===== src/rtl/mem_port_arbiter.sv =====
// Sequencer/arbiter for the single-ported data memory shared by instruction fetch and load/store.
// Optional macro MEM_ARB_RR_EN: round-robin on simultaneous requests (default: data port always wins).

module mem_port_arbiter #(
    parameter int AW      = 16,
    parameter int DW      = 32,
    parameter int MEM_LAT = 2
) (
    input  logic          clk,
    input  logic          reset,
    input  logic          f_req,
    input  logic [AW-1:0] f_addr,
    output logic          f_ack,
    output logic [DW-1:0] f_rdata,
    input  logic          d_req,
    input  logic          d_we,
    input  logic [AW-1:0] d_addr,
    input  logic [DW-1:0] d_wdata,
    output logic          d_ack,
    output logic [DW-1:0] d_rdata,
    output logic          m_en,
    output logic          m_we,
    output logic [AW-1:0] m_addr,
    output logic [DW-1:0] m_wdata,
    input  logic [DW-1:0] m_rdata,
    output logic          busy
);

    typedef enum logic [1:0] {
        S_IDLE,
        S_ISSUE,
        S_WAIT,
        S_DONE
    } state_t;

    localparam logic       OWN_FETCH = 1'b0;
    localparam logic       OWN_DATA  = 1'b1;
    localparam logic [3:0] LAT_LOAD  = 4'(MEM_LAT);

    state_t        state_q, state_d;
    logic          owner_q, owner_d;
    logic [3:0]    cnt_q, cnt_d;
    logic          m_en_q, m_en_d;
    logic          m_we_q, m_we_d;
    logic [AW-1:0] m_addr_q, m_addr_d;
    logic [DW-1:0] m_wdata_q, m_wdata_d;
    logic          busy_q, busy_d;
    logic          finish;
    logic          capture;
    logic          pick_data;

`ifdef MEM_ARB_RR_EN
    logic last_q, last_d;

    always_comb begin
        last_d = last_q;
        if (state_q == S_ISSUE) begin
            last_d = owner_q;
        end
    end

    always_ff @(posedge clk) begin
        if (reset) begin
            last_q <= OWN_FETCH;
        end else begin
            last_q <= last_d;
        end
    end

    // On a tie the port that did not own the previous transaction wins.
    assign pick_data = (d_req && f_req) ? (last_q == OWN_FETCH) : d_req;
`else
    assign pick_data = d_req;
`endif

    always_comb begin
        state_d   = state_q;
        owner_d   = owner_q;
        cnt_d     = cnt_q;
        m_en_d    = 1'b0;
        m_we_d    = m_we_q;
        m_addr_d  = m_addr_q;
        m_wdata_d = m_wdata_q;
        finish    = 1'b0;
        capture   = 1'b0;
        unique case (state_q)
            S_IDLE: begin
                if (f_req || d_req) begin
                    state_d = S_ISSUE;
                    m_en_d  = 1'b1;
                    if (pick_data) begin
                        owner_d   = OWN_DATA;
                        m_we_d    = d_we;
                        m_addr_d  = d_addr;
                        m_wdata_d = d_wdata;
                    end else begin
                        owner_d   = OWN_FETCH;
                        m_we_d    = 1'b0;
                        m_addr_d  = f_addr;
                        m_wdata_d = '0;
                    end
                end
            end
            S_ISSUE: begin
                if (m_we_q) begin
                    state_d = S_DONE;
                    finish  = 1'b1;
                end else begin
                    state_d = S_WAIT;
                    cnt_d   = LAT_LOAD;
                end
            end
            S_WAIT: begin
                // Terminal count is "1 or less" so the counter can never wrap.
                if (cnt_q <= 4'd1) begin
                    state_d = S_DONE;
                    finish  = 1'b1;
                    capture = 1'b1;
                end else begin
                    cnt_d = cnt_q - 4'd1;
                end
            end
            S_DONE: begin
                state_d = S_IDLE;
            end
            default: begin
                state_d = S_IDLE;
            end
        endcase
        busy_d = (state_d != S_IDLE);
    end

    always_ff @(posedge clk) begin
        if (reset) begin
            state_q   <= S_IDLE;
            owner_q   <= OWN_FETCH;
            cnt_q     <= '0;
            m_en_q    <= 1'b0;
            m_we_q    <= 1'b0;
            m_addr_q  <= '0;
            m_wdata_q <= '0;
            busy_q    <= 1'b0;
        end else begin
            state_q   <= state_d;
            owner_q   <= owner_d;
            cnt_q     <= cnt_d;
            m_en_q    <= m_en_d;
            m_we_q    <= m_we_d;
            m_addr_q  <= m_addr_d;
            m_wdata_q <= m_wdata_d;
            busy_q    <= busy_d;
        end
    end

    // Per-port ack/rdata registers: index 0 is fetch, index 1 is data.
    genvar gi;
    generate
        for (gi = 0; gi < 2; gi++) begin : g_port
            localparam logic PORT_ID = 1'(gi);
            logic          ack_q, ack_d;
            logic [DW-1:0] rdata_q, rdata_d;

            always_comb begin
                ack_d   = finish && (owner_q == PORT_ID);
                rdata_d = rdata_q;
                if (capture && (owner_q == PORT_ID)) begin
                    rdata_d = m_rdata;
                end
            end

            always_ff @(posedge clk) begin
                if (reset) begin
                    ack_q   <= 1'b0;
                    rdata_q <= '0;
                end else begin
                    ack_q   <= ack_d;
                    rdata_q <= rdata_d;
                end
            end
        end
    endgenerate

    assign f_ack   = g_port[0].ack_q;
    assign f_rdata = g_port[0].rdata_q;
    assign d_ack   = g_port[1].ack_q;
    assign d_rdata = g_port[1].rdata_q;
    assign m_en    = m_en_q;
    assign m_we    = m_we_q;
    assign m_addr  = m_addr_q;
    assign m_wdata = m_wdata_q;
    assign busy    = busy_q;

endmodule


===== config.mk =====
export PLATFORM = ihp-sg13g2
export DESIGN_NAME = mem_port_arbiter
export DESIGN_NICKNAME = d
export VERILOG_FILES = /design/src/rtl/mem_port_arbiter.sv
export SDC_FILE = /design/constraint.sdc
export NUM_CORES = 1
export LEC_CHECK = 0
export BUFFER_PORTS_ARGS = -buffer_cell sg13g2_buf_2
export CAP_MARGIN = 20
export CORE_ASPECT_RATIO = 0.8
export CORE_MARGIN = 20
export CORE_UTILIZATION = 45
export CTS_CLUSTER_SIZE = 8
export DETAILED_ROUTE_END_ITERATION = 16
export PLACE_DENSITY = 0.78
export SKIP_LAST_GASP = 1
export SLEW_MARGIN = 10
export SYNTH_ARGS = -nofsm -noshare
export SYNTH_HDL_FRONTEND = slang
export SYNTH_SLANG_ARGS = --single-unit

===== constraint.sdc =====
create_clock -name clk -period 1.1 [get_ports clk]
set_input_delay 0.33 -clock clk [delete_from_list [all_inputs] [get_ports clk]]
set_output_delay 0.33 -clock clk [all_outputs]
set_load 0.01 [all_outputs]

After elaboration in Yosys (flattened, before gate mapping)
Index checks and enable logic that the tools add are counted.
{ "word_totals": {"register_bits": 124, "in_bits": 101, "output_inout_bits": 117, "word_cells": 48} }
{ "op_classes": {"n_addsub": 1, "n_lt_le_gt_ge": 1, "eq_ne": 5, "muxes": 16, "bitwise_logic": 2, "n_reduce_logical": 11} }
{ "op_table": {"columns": ["operator", "n"], "rows": [
  ["$mux W32", 1],
  ["$mux W16", 1],
  ["$mux W4", 2],
  ["$pmux W2 S4", 1],
  ["$pmux W4 S2", 1],
  ["$mux W1", 7],
  ["$eq A2 B2 Y1 const B", 2],
  ["$le A4 B1 Y1 const B", 1],
  ["$logic_and A1 B1 Y1", 4],
  ["$mux W2", 2],
  ["$ne A2 B2 Y1 const B", 2],
  ["$reduce_bool A2 Y1", 2],
  ["$sub A4 B1 Y4 const B", 1],
  ["$reduce_and A3 Y1", 1],
  ["$eq A2 B1 Y1 const B", 1],
  ["$logic_not A2 Y1", 1],
  ["$not A1 Y1", 2],
  ["$pmux W1 S2", 1],
  ["$reduce_and A2 Y1", 1],
  ["$reduce_or A2 Y1", 1],
  ["$logic_or A1 B1 Y1", 1]
]} }

Depth between registers and ports, before layout
Gate-level depths: netlist (run 1).
{ "logic_depth": {"depth_word": 4, "depth_mapped": 7, "mapped_depth_nobuf": 3} }

Least setup slack after synthesis (run 1)
Ideal clock, no wire load.
{ "synth_timing": {"kind": "flip-flop to flip-flop", "from": "reg state_q[0]", "to": "reg g_port[0].rdata_q[10] (netlist: f_rdata[10])", "setup_time_ns": 0.122, "arrival_ns": 0.935, "required_time_ns": 0.978, "path_slack_ns": 0.043, "stages_incl_launch_ff": 6, "path_buffers": 2, "period_less_slack_ns": 1.057, "path_cell_list": "dfrbpq_1 buf_16 nand2b_2 nor3_2 buf_8 mux2_1"} }
{ "synth_between": {"elab_chain_cells": 3} }
{ "synth_lines": {"columns": ["item", "line", "text"], "rows": [
  ["start, declared", "40", "state_t state_q, state_d;"],
  ["start signal, assigned", "144", "state_q <= state_d;"],
  ["$eq A2 B2 Y1", "86", "unique case (state_q)"],
  ["$mux W1", "86", null],
  ["$logic_and A1 B1 Y1", "166", "if (capture && (owner_q == PORT_ID)) begin"],
  ["end signal, assigned", "177", "rdata_q <= rdata_d;"],
  ["end, declared", "161", "logic [DW-1:0] rdata_q, rdata_d;"]
]} }
Every way passes these cells.
A chain may end at the register's enable or synchronous reset.

Final worst setup path (run 1)
{ "layout_timing": {"from": "reg cnt_q[1]", "to": "reg g_port[0].rdata_q[24] (netlist: f_rdata[24])"} }
{ "layout_between": {"elab_chain_cells": 4} }
{ "layout_lines": {"columns": ["item", "line", "text"], "rows": [
  ["start, declared", "42", "logic [3:0] cnt_q, cnt_d;"],
  ["start signal, assigned", "146", "cnt_q <= cnt_d;"],
  ["$le A4 B1 Y1", "115", "if (cnt_q <= 4'd1) begin"],
  ["$mux W1", "115", null],
  ["$mux W1", "86", null],
  ["$logic_and A1 B1 Y1", "166", null]
]} }
Every way passes these cells.

==> flow_summary_export.csv, run 1 <==
group,metric,value,unit
run_status,status,"finished, violations left",
run_status,violations,"max-fanout violations",
global_routing,gr-total-overflow,0,
finish,nNetsFinal,1074,
detailed_routing,postRouteWirelength,24100,um
worst_setup_path,arrival,1300,ps
synthesis,synth_cells,542,
sta,final-setup-viol-count,0,
sta,finalHoldViolCount,0,
sta,fanout_violations,1,
synthesis,synth.yosys.seq_area_share,57.1,%
sta,worstMarginPinSlew,225,ps
die,die_h,178,um
sta,fin_worst_skew,6.70,ps
pwr,ir_drop,14.6,mV
global_routing,antenna_found_initial,0,
placement,io_buffers,217,
synthesis,yosysWarnings,1,
sta,slew_headroom,91.0,%
synthesis,synth_area,10600,sq um
worst_setup_path,r2r_slack,40,ps
global_routing,grtUsagemetal3,13.4,%
detailed_routing,wl_per_cell,24.7,um
pwr,p_leak,571,nW
worst_setup_path,r2r_cells,6,
worst_setup_path,worstSetupPathType,"reg -> reg",
min_path,min_to,"m_wdata[17]",
synthesis,ys_ff_latch,124,
min_path,hp-class,"in -> reg",
cts,ctsLongestPathBuffers,3,
global_routing,grt_max_degree,17,
global_routing,grt_pass1_vias,5325,
finish,areaGrowthSynthToFinish,45.4,%
flow_run,max_cap_viol_count,0,
worst_setup_path,worst_setup_path_end_kind,"register",
cts,holdBufCountCts,0,
sta,final-max-slew-violation-count,0,
worst_setup_path,cp-start-kind,"register",
finish,drive_above_1_share,32.7,%
sta,min_period_over_period,96.4,%
cts,clockRootBuffer,"buf_8",
synthesis,synth.avg_cell_area,19.6,sq um
worst_setup_path,r2r_start,"cnt_q[1]",
global_routing,grt-busiest-layer,"Metal2",
die,rows,35,
finish,instances_no_fill,975,
worst_setup_path,path_max_fanout,8,
cts,path_clk_slew,20,ps
worst_setup_path,critPathRequiredTime,1340,ps
min_path,min_path_cells,3,
sta,period_minus_slack,1060,ps
cts,cts.sinks,124,
cts,cts_buffers,49,
die,initial_core_util,47.0,%
detailed_routing,first_pass_iters,4,
sta,setup_ws,39.9,ps
global_routing,use_metal2,22.3,%
die,well_tap_count,0,
detailed_routing,vias,4866,
die,dieWidth,212,um
placement,dpl.cell_count,919,
placement,gp_congestion,0.569,
synthesis,yosysUniqueCellTypes,29,
global_routing,grt_pass1_wl,37000,um
global_routing,grt_use_metal4,0,%
cts,h-tree-depth,5,
cts,tritoncts,"done",
die,pin_count,218,
placement,dpl.hpwl,19200,um
detailed_routing,ant_nets,0,
detailed_routing,drc,0,
die,core-area,22700,sq um
min_path,hp-start,"d_wdata[17]",
placement,post-place-ws,-374,ps
global_routing,grt_usage,8.64,%
detailed_routing,drt_iter0_drc,213,
finish,antennaDiodeCount,0,
cts,clk_latency,360,ps
worst_setup_path,timing.rr.end,"f_rdata[24]",
die,die_area,37600,sq um
detailed_routing,avgViaCountPerCell,4.99,
pwr,p_per_area,914,nW/um^2
sta,max_freq,943,MHz
==> cell type report <==
cell class                 instances  area [sq um]
clock buffer                      49          1500
clock inverter                     4          21.8
fill                            1083          7200
inverter                          37           201
multi-input combinational        332          3840
sequential                       124          6080
tie                              124           900
timing repair buffer             305          2930
==> critical path, cell delays in order, from the launching register on <==
cell	delay, ps
dfrbpq_2	200
or3_2	190
nor3_2	100
buf_8	110
buf_8	80
buf_8	90
mux2_1	150
==> metrics by stage <==
stage	TNS, ps	total power, W	hold WS (ps)	util, %	cell area (sq um)
floorplan	0	0.00753	278	-	11500
global placement	-834	0.00815	281	61.3	13900
detailed placement	-3490	0.00818	289	61.3	13900
CTS	0	0.0142	118	68.1	15400
global route	-6.51	0.0146	110	68.3	15500
finish	0	0.0141	143	68.3	15500
==> logic make-up (layout without fill, tap and decap cells) <==
kind of cell	after synthesis	in the layout	share of synthesized area, %
mux	81	81	13.8
buf+inv	85	395	6.80
compound gates	60	60	5.27
other cells	1	124	0.0682
flops	124	124	57.1
simple gates	191	191	17.0
==> per-layer routing <==
metal | vias to the layer above | wire [um]
Metal5 | - | 10
Metal4 | 2 | 308
Metal3 | 57 | 10400
Metal2 | 2121 | 13400
Metal1 | 2686 | -
==> worst max path at each step <==
| stage | depth (start not counted) | slack (ps) | startpoint | endpoint |
|---|---|---|---|---|
| finish | 6 | 40 | cnt_q[1] | f_rdata[24] |
| global route | 5 | -7 | state_q[1] | m_wdata[18] |
| CTS | 1 | 2 | m_we | m_we |
| detailed placement | 7 | -370 | cnt_q[1] | f_rdata[24] |
| global placement | 6 | -40 | reset | m_wdata[14] |
| floorplan | 5 | 40 | state_q[0] | f_rdata[10] |
==> cells in the mapped netlist (all sizes together) <==
| cell type | n | area, sq um |
|---|---|---|
| a21oi | 20 | 181 |
| nand2 | 1 | 7.26 |
| a221oi | 2 | 29.0 |
| nand4 | 32 | 348 |
| inv | 37 | 201 |
| nor2b | 99 | 902 |
| nand3 | 3 | 27.2 |
| o21ai | 36 | 327 |
| nand2b | 4 | 41.7 |
| nor4 | 4 | 43.5 |
| a21o | 1 | 12.7 |
| nor3 | 36 | 334 |
| a22oi | 1 | 10.8 |
| or2 | 3 | 29.0 |
| dfrbpq | 124 | 6070 |
| buf | 48 | 523 |
| tiehi | 1 | 7.26 |
| mux2 | 81 | 1470 |
| or3 | 1 | 14.5 |
| nor2 | 8 | 58.1 |
==> flip-flops by register name, indices dropped and copies added (netlist names) <==
| name | cells |
|---|---|
| m_addr | 16 |
| d_rdata | 32 |
| m_we | 1 |
| d_ack | 1 |
| state_q | 2 |
| m_wdata | 32 |
| busy | 1 |
| cnt_q | 4 |
| f_rdata | 32 |
| owner_q | 1 |
| f_ack | 1 |
| m_en | 1 |
==> layout by cell type, fill, tap and decap left out, types with 2 or more instances in the layout <==
cell type  instances
nand3_1            3
nand2b_1           3
buf_2            237
tiehi            124
dfrbpq_2           3
nand4_1           32
nor2b_1           98
or2_1              2
inv_1             41
o21ai_1           36
buf_1             45
dfrbpq_1         121
buf_8             46
buf_16            16
nor3_1            35
nor4_1             4
nor2_1             8
a21oi_1           20
mux2_2             2
buf_4             10
mux2_1            79
a221oi_1           2
==> where the power goes <==
part	switching, W	internal, W	total, W
combinational	0.000720	0.000760	0.00148
sequential	0.000119	0.00655	0.00667
clock	0.00168	0.00431	0.00599
total	0.00252	0.0116	0.0141
==> what timing repair did <==
item | 4_1_cts | 5_1_grt
endpoints found under the setup margin | 12 | 52
pin swaps | 0 | 1
endpoints found under the hold margin | 0 | 0
setup buffers | 0 | 4
gates resized for setup | 3 | 3
Note: power is estimated with default switching activity, not from simulation.
==> run 2, diff against run 1 <==
--- a/config.mk
+++ b/config.mk
@@ -5,6 +5,7 @@
 export SDC_FILE = /design/constraint.sdc
 export NUM_CORES = 1
 export LEC_CHECK = 0
+export ABC_AREA = 1
 export BUFFER_PORTS_ARGS = -buffer_cell sg13g2_buf_2
 export CAP_MARGIN = 20
 export CORE_ASPECT_RATIO = 0.8
@@ -12,7 +13,7 @@
 export CORE_UTILIZATION = 45
 export CTS_CLUSTER_SIZE = 8
 export DETAILED_ROUTE_END_ITERATION = 16
-export PLACE_DENSITY = 0.78
+export PLACE_DENSITY = 0.79
 export SKIP_LAST_GASP = 1
 export SLEW_MARGIN = 10
 export SYNTH_ARGS = -nofsm -noshare
==> flow_summary_export.csv, run 2 <==
group,metric,value,unit
placement,gp_congestion,0.623,
finish,final_cell_mix,"buf_2 (239), tiehi (124), dfrbpq_1 (123), o21ai_1 (104), a21oi_1 (98)",
die,die_h,173,um
finish,drive_above_1_share,32.3,%
die,core-area,21200,sq um
synthesis,yosysMostFrequentCell,"dfrbpq_1",
worst_setup_path,critPathRequiredTime,1340,ps
synthesis,synth_xor_area_share,0.147,%
pwr,p_leak,525,nW
finish,layout_commonest_cell,"buf_2",
die,well_tap_count,0,
die,pin_count,218,
sta,final-max-slew-violation-count,0,
detailed_routing,drc,0,
worst_setup_path,worst_setup_path_end_kind,"register",
synthesis,synth_compound_area_share,19.9,%
die,initial_core_util,46.6,%
synthesis,synth.avg_cell_area,17.4,sq um
placement,io_buffers,217,
finish,antennaDiodeCount,0,
finish,fillers,1001,
synthesis,synth_area,9880,sq um
global_routing,grt_usage,9.05,%
synthesis,synthMuxAreaShare,0,%
worst_setup_path,timing.rr.end,"d_rdata[16]",
worst_setup_path,r2r_slack,80,ps
cts,holdBufCountCts,0,
detailed_routing,first_pass_iters,4,
cts,ctsLongestPathBuffers,3,
cts,cts_buffers,49,
detailed_routing,ant_nets,0,
die,rows,34,
detailed_routing,drt_iter0_drc,226,
sta,fanout_violations,1,
finish,areaGrowthSynthToFinish,48.5,%
worst_setup_path,cp-start-kind,"register",
synthesis,synthSimpleGateAreaFrac,7.92,%
detailed_routing,wl_per_cell,24.1,um
cts,clk_latency,360,ps
synthesis,synth_cells,569,
worst_setup_path,worst-path-buf-inv,3,
sta,finalHoldViolCount,0,
worst_setup_path,worstSetupPathType,"reg -> reg",
flow_run,max_cap_viol_count,0,
finish,nNetsFinal,1103,
sta,whs,142,ps
synthesis,synth.yosys.seq_area_share,61.5,%
detailed_routing,vias,4947,
placement,dpl.hpwl,18800,um
worst_setup_path,r2r_cells,8,
sta,fin_worst_skew,3.90,ps
detailed_routing,avgViaCountPerCell,4.93,
synthesis,yosysWarnings,1,
global_routing,grt_pass1_vias,5269,
finish,final_util,69.1,%
sta,final-setup-viol-count,0,
sta,rsz0062_at_grt,"yes",
die,dieWidth,206,um
synthesis,synth_comb_area_leader,"compound AO/OA/AOI/OAI gates",
synthesis,yosys-top-cells-area,"dfrbpq_1 (61%), o21ai_1 (9.6%), a21oi_1 (9.0%)",
synthesis,ys.flop_type,"dfrbpq_1",
worst_setup_path,cp.depth,8,
min_path,hp-start,"d_wdata[13]",
min_path,hp-class,"in -> reg",
min_path,min_path_cells,3,
sta,worstMarginPinSlew,182,ps
global_routing,grt_pass1_wl,35600,um
synthesis,yosysUniqueCellTypes,22,
die,die_area,35500,sq um
synthesis,yosysTopAreaCell,"dfrbpq_1",
min_path,min_to,"m_wdata[13]",
run_status,violations,"max-fanout violations",
sta,min_period_over_period,93.0,%
pwr,ir_drop,31.9,mV
synthesis,ys_top_cells_by_count,"dfrbpq_1 (124), o21ai_1 (104), a21oi_1 (98), inv_1 (91), nand3_1 (27)",
cts,clockRootBuffer,"buf_8",
sta,slew_headroom,92.7,%
synthesis,yosysTopAreaCellShare,61.5,%
worst_setup_path,r2r_start,"state_q[1]",
global_routing,grt_max_degree,17,
global_routing,antenna_found_initial,0,
worst_setup_path,path_delay_family,"simple AND/OR/NAND/NOR gates",
sta,max_freq,977,MHz
global_routing,gr-total-overflow,0,
worst_setup_path,path_max_fanout,8,
worst_setup_path,worstPathCellList,"inv_2 -> nor2_2 -> nor2b_2 -> nand2_2 -> buf_2 -> buf_4 -> o21ai_1 -> a21oi_1",
finish,multi_input_area,2770,sq um
sta,final.setup.tns,0,ps
run_status,status,"finished, violations left",
worst_setup_path,crit_slowest_cell,"dfrbpq_2",
cts,tritoncts,"done",
cts,path_clk_slew,20,ps
synthesis,ys_ff_latch,124,
detailed_routing,postRouteWirelength,24200,um
worst_setup_path,arrival,1270,ps
cts,cts.sinks,124,
finish,seq_area,6080,sq um
pwr,p_per_area,976,nW/um^2
sta,period_minus_slack,1020,ps
worst_setup_path,critPathMaxStageDelay,190,ps
cts,h-tree-depth,5,
run 2: routing by layer:
metal / global-route usage, % / up-vias / routed length (um)
Metal1: - / 2721 / -
Metal2: 22.2 / 2162 / 13000
Metal3: 14.9 / 62 / 10900
Metal4: 0 / 2 / 265
Metal5: 0 / - / 6
run 2: timing repair:
item	CTS	global route
pin swaps	0	3
setup buffers	1	1
setup endpoints to repair	25	43
resized for setup	1	11
run 2: layout make-up:
cell class                 count  share of cell area, %
clock buffer                  49                   10.3
clock inverter                 4                  0.148
inverter                      95                   3.60
multi-input combinational    308                   18.9
sequential                   124                   41.4
tie                          124                   6.13
timing repair buffer         300                   19.5
run 2: where the power goes:
group	switching [W]	internal, W	total [W]
sequential	0.000148	0.00668	0.00683
combinational	0.000831	0.000658	0.00149
clock	0.00169	0.00431	0.00600
run 2: metrics by stage:
step | power [W] | std cells | instance area (sq um) | setup WS, ps
2_1_floorplan | 0.00758 | 692 | 10800 | 72.0
3_3_place_gp | 0.00827 | 948 | 13100 | -5.43
3_5_place_dp | 0.00831 | 949 | 13100 | -77.3
4_1_cts | 0.0144 | 1003 | 14600 | 10.6
5_1_grt | 0.0148 | 1004 | 14700 | -2.52
6_report | 0.0143 | 1004 | 14700 | 76.5
run 2: worst max path at each step:
stage	from	endpoint	slack, ps
5_1_grt	state_q[1]	d_rdata[2]	-3
3_5_place_dp	d_req	m_wdata[22]	-80
3_3_place_gp	f_req	m_wdata[16]	-5
6_report	state_q[1]	d_rdata[16]	80
4_1_cts	cnt_q[1]	f_rdata[16]	10
2_1_floorplan	d_req	m_wdata[14]	70
run 2: cell families (layout without fill, tap and decap cells):
group | count (synthesis) | in the layout
buffers and inverters | 136 | 448
and+or+nand+nor | 93 | 93
xor gates and xnor gates | 1 | 1
other | 1 | 124
AOI/OAI and AO/OA | 214 | 214
DFF | 124 | 124
run 2: worst register-to-register path: stages, from the launching register on:
cell      delay (ps)
dfrbpq_2         190
inv_2             40
nor2_2            50
nor2b_2          130
nand2_2          110
buf_2            130
buf_4            100
o21ai_1          110
a21oi_1           50
==> run 3, diff against run 2 <==
--- a/config.mk
+++ b/config.mk
@@ -13,7 +13,7 @@
 export CORE_UTILIZATION = 45
 export CTS_CLUSTER_SIZE = 8
 export DETAILED_ROUTE_END_ITERATION = 16
-export PLACE_DENSITY = 0.79
+export PLACE_DENSITY = 0.88
 export SKIP_LAST_GASP = 1
 export SLEW_MARGIN = 10
 export SYNTH_ARGS = -nofsm -noshare
==> flow_summary_export.csv, run 3 (synthesis results as in run 2) <==
group,metric,value,unit
worst_setup_path,critPathMaxStageDelay,180,ps
die,die_h,173,um
placement,dpl.hpwl,19100,um
run_status,status,"finished, violations left",
finish,fillers,975,
detailed_routing,ant_nets,0,
cts,ctsLongestPathBuffers,3,
sta,fanout_violations,1,
worst_setup_path,r2r_cells,8,
detailed_routing,postRouteWirelength,24100,um
worst_setup_path,crit_path_frequent_cell,"buf_2",
cts,cts_buffers,49,
sta,slew_headroom,92.7,%
sta,min_period_over_period,93.6,%
min_path,hp-class,"in -> reg",
finish,layout_commonest_cell,"buf_2",
sta,whs,147,ps
die,core-area,21200,sq um
worst_setup_path,arrival,1260,ps
sta,worstMarginPinSlew,183,ps
min_path,hp-start,"d_wdata[30]",
pwr,comb_power_share,10.5,%
finish,nNetsFinal,1107,
placement,gp_congestion,0.595,
sta,finalHoldViolCount,0,
detailed_routing,drt_iter0_drc,177,
die,die_area,35500,sq um
placement,place_area,13100,sq um
placement,dpl.cell_count,952,
min_path,min_to,"m_wdata[30]",
cts,tritoncts,"done",
global_routing,antenna_found_initial,0,
die,well_tap_count,0,
pwr,p_clk_share,41.9,%
cts,cts.sinks,124,
finish,design_area,14700,sq um
global_routing,gr-total-overflow,0,
min_path,min_path_cells,3,
finish,final_cell_mix,"buf_2 (238), tiehi (124), dfrbpq_1 (121), o21ai_1 (104), a21oi_1 (98)",
global_routing,grt_pass1_wl,35800,um
sta,final-max-slew-violation-count,0,
worst_setup_path,r2r_slack,70,ps
die,initial_core_util,46.6,%
global_routing,grt_usage,9.01,%
pwr,seqPwrFrac,47.7,%
worst_setup_path,worstPathCellList,"inv_2 -> nor2_2 -> nor2b_2 -> nand2_2 -> buf_4 -> buf_2 -> buf_2 -> a21oi_1",
worst_setup_path,crit_slowest_cell,"dfrbpq_1",
finish,drive_above_1_share,32.1,%
cts,path_clk_slew,20,ps
detailed_routing,avgViaCountPerCell,5.01,
pwr,switching_share,18.7,%
detailed_routing,first_pass_iters,4,
worst_setup_path,worst_setup_path_end_kind,"register",
sta,max_freq,971,MHz
cts,clockRootBuffer,"buf_8",
finish,areaGrowthSynthToFinish,48.6,%
finish,instances_no_fill,1008,
cts,h-tree-depth,5,
die,rows,34,
worst_setup_path,timing.rr.end,"d_rdata[13]",
worst_setup_path,critPathRequiredTime,1330,ps
worst_setup_path,path_max_fanout,7,
finish,antennaDiodeCount,0,
pwr,switching_power,0.00267,W
worst_setup_path,worstSetupPathType,"reg -> reg",
pwr,ir_drop,12.2,mV
worst_setup_path,cp-start-kind,"register",
cts,holdBufCountCts,0,
die,dieWidth,206,um
global_routing,grt_max_degree,17,
die,pin_count,218,
worst_setup_path,r2r_start,"state_q[1]",
sta,period_minus_slack,1030,ps
pwr,p_leak,530,nW
sta,final-setup-viol-count,0,
sta,fin_worst_skew,4.64,ps
placement,io_buffers,217,
detailed_routing,drc,0,
flow_run,max_cap_viol_count,0,
finish,multi_input_area,2780,sq um
global_routing,grt_pass1_vias,5158,
pwr,p_per_area,976,nW/um^2
sta,rsz0062_at_grt,"yes",
finish,seq_area,6080,sq um
pwr,internal_power,0.0117,W
detailed_routing,wl_per_cell,23.9,um
detailed_routing,vias,5053,
cts,clk_latency,360,ps
run_status,violations,"max-fanout violations",
## run 3: per-layer routing
metal   track usage, %  vias to the layer above  routed length (um)
Metal1               -                     2723                   -
Metal2            23.6                     2230               13500
Metal3            13.7                      100               10100
Metal4          0.0650                        0                 522
Metal5               0                        -                   0
## run 3: critical path: cells and delay by family (launching register included)
family | cells | cell delay, ps
compound gates | 1 | 80
buf+inv | 4 | 360
flops | 1 | 180
simple gates | 3 | 270
## run 3: final cells by class
| type | instances | area share [%] |
|---|---|---|
| Sequential cell | 124 | 41.4 |
| Timing Repair Buffer | 304 | 19.5 |
| Multi-Input combinational cell | 308 | 18.9 |
| Clock buffer | 49 | 10.2 |
| Tie cell | 124 | 6.13 |
| Inverter | 95 | 3.60 |
| Clock inverter | 4 | 0.148 |
## run 3: timing repair
action / CTS / global route
gates resized for setup: 1 / 12
pin swaps: 0 / 3
endpoints found under the setup margin: 3 / 52
setup buffers: 0 / 3
## run 3: how the worst max path moves through the flow
stage / startpoint / end / slack (ps)
2_1_floorplan: d_req / m_wdata[14] / 70
6_report: state_q[1] / d_rdata[13] / 70
5_1_grt: state_q[1] / cnt_q[3] / -7
3_3_place_gp: f_req / m_addr[8] / -30
3_5_place_dp: reset / m_addr[8] / -60
4_1_cts: cnt_q[3] / f_rdata[20] / 2
## run 3: power by group through the flow
stage	Clock [W]	Sequential [W]	Combinational [W]
3_3_place_gp	0	0.00686	0.00141
2_1_floorplan	0	0.00692	0.000659
5_1_grt	0.00628	0.00686	0.00165
3_5_place_dp	0	0.00687	0.00145
6_report	0.00600	0.00683	0.00150
4_1_cts	0.00605	0.00683	0.00147
## run 3: stage by stage
| stage | utilization, % | total power, W | setup WS (ps) | setup TNS (ps) |
|---|---|---|---|---|
| after global routing | 69.2 | 0.0148 | -6.71 | -13.1 |
| after CTS | 68.9 | 0.0143 | 1.99 | 0 |
| final | 69.2 | 0.0143 | 70.2 | 0 |
| after floorplan | - | 0.00758 | 72.0 | 0 |
| after global placement | 61.6 | 0.00827 | -26.6 | -103 |
| after detailed placement | 61.7 | 0.00833 | -62.4 | -1110 |
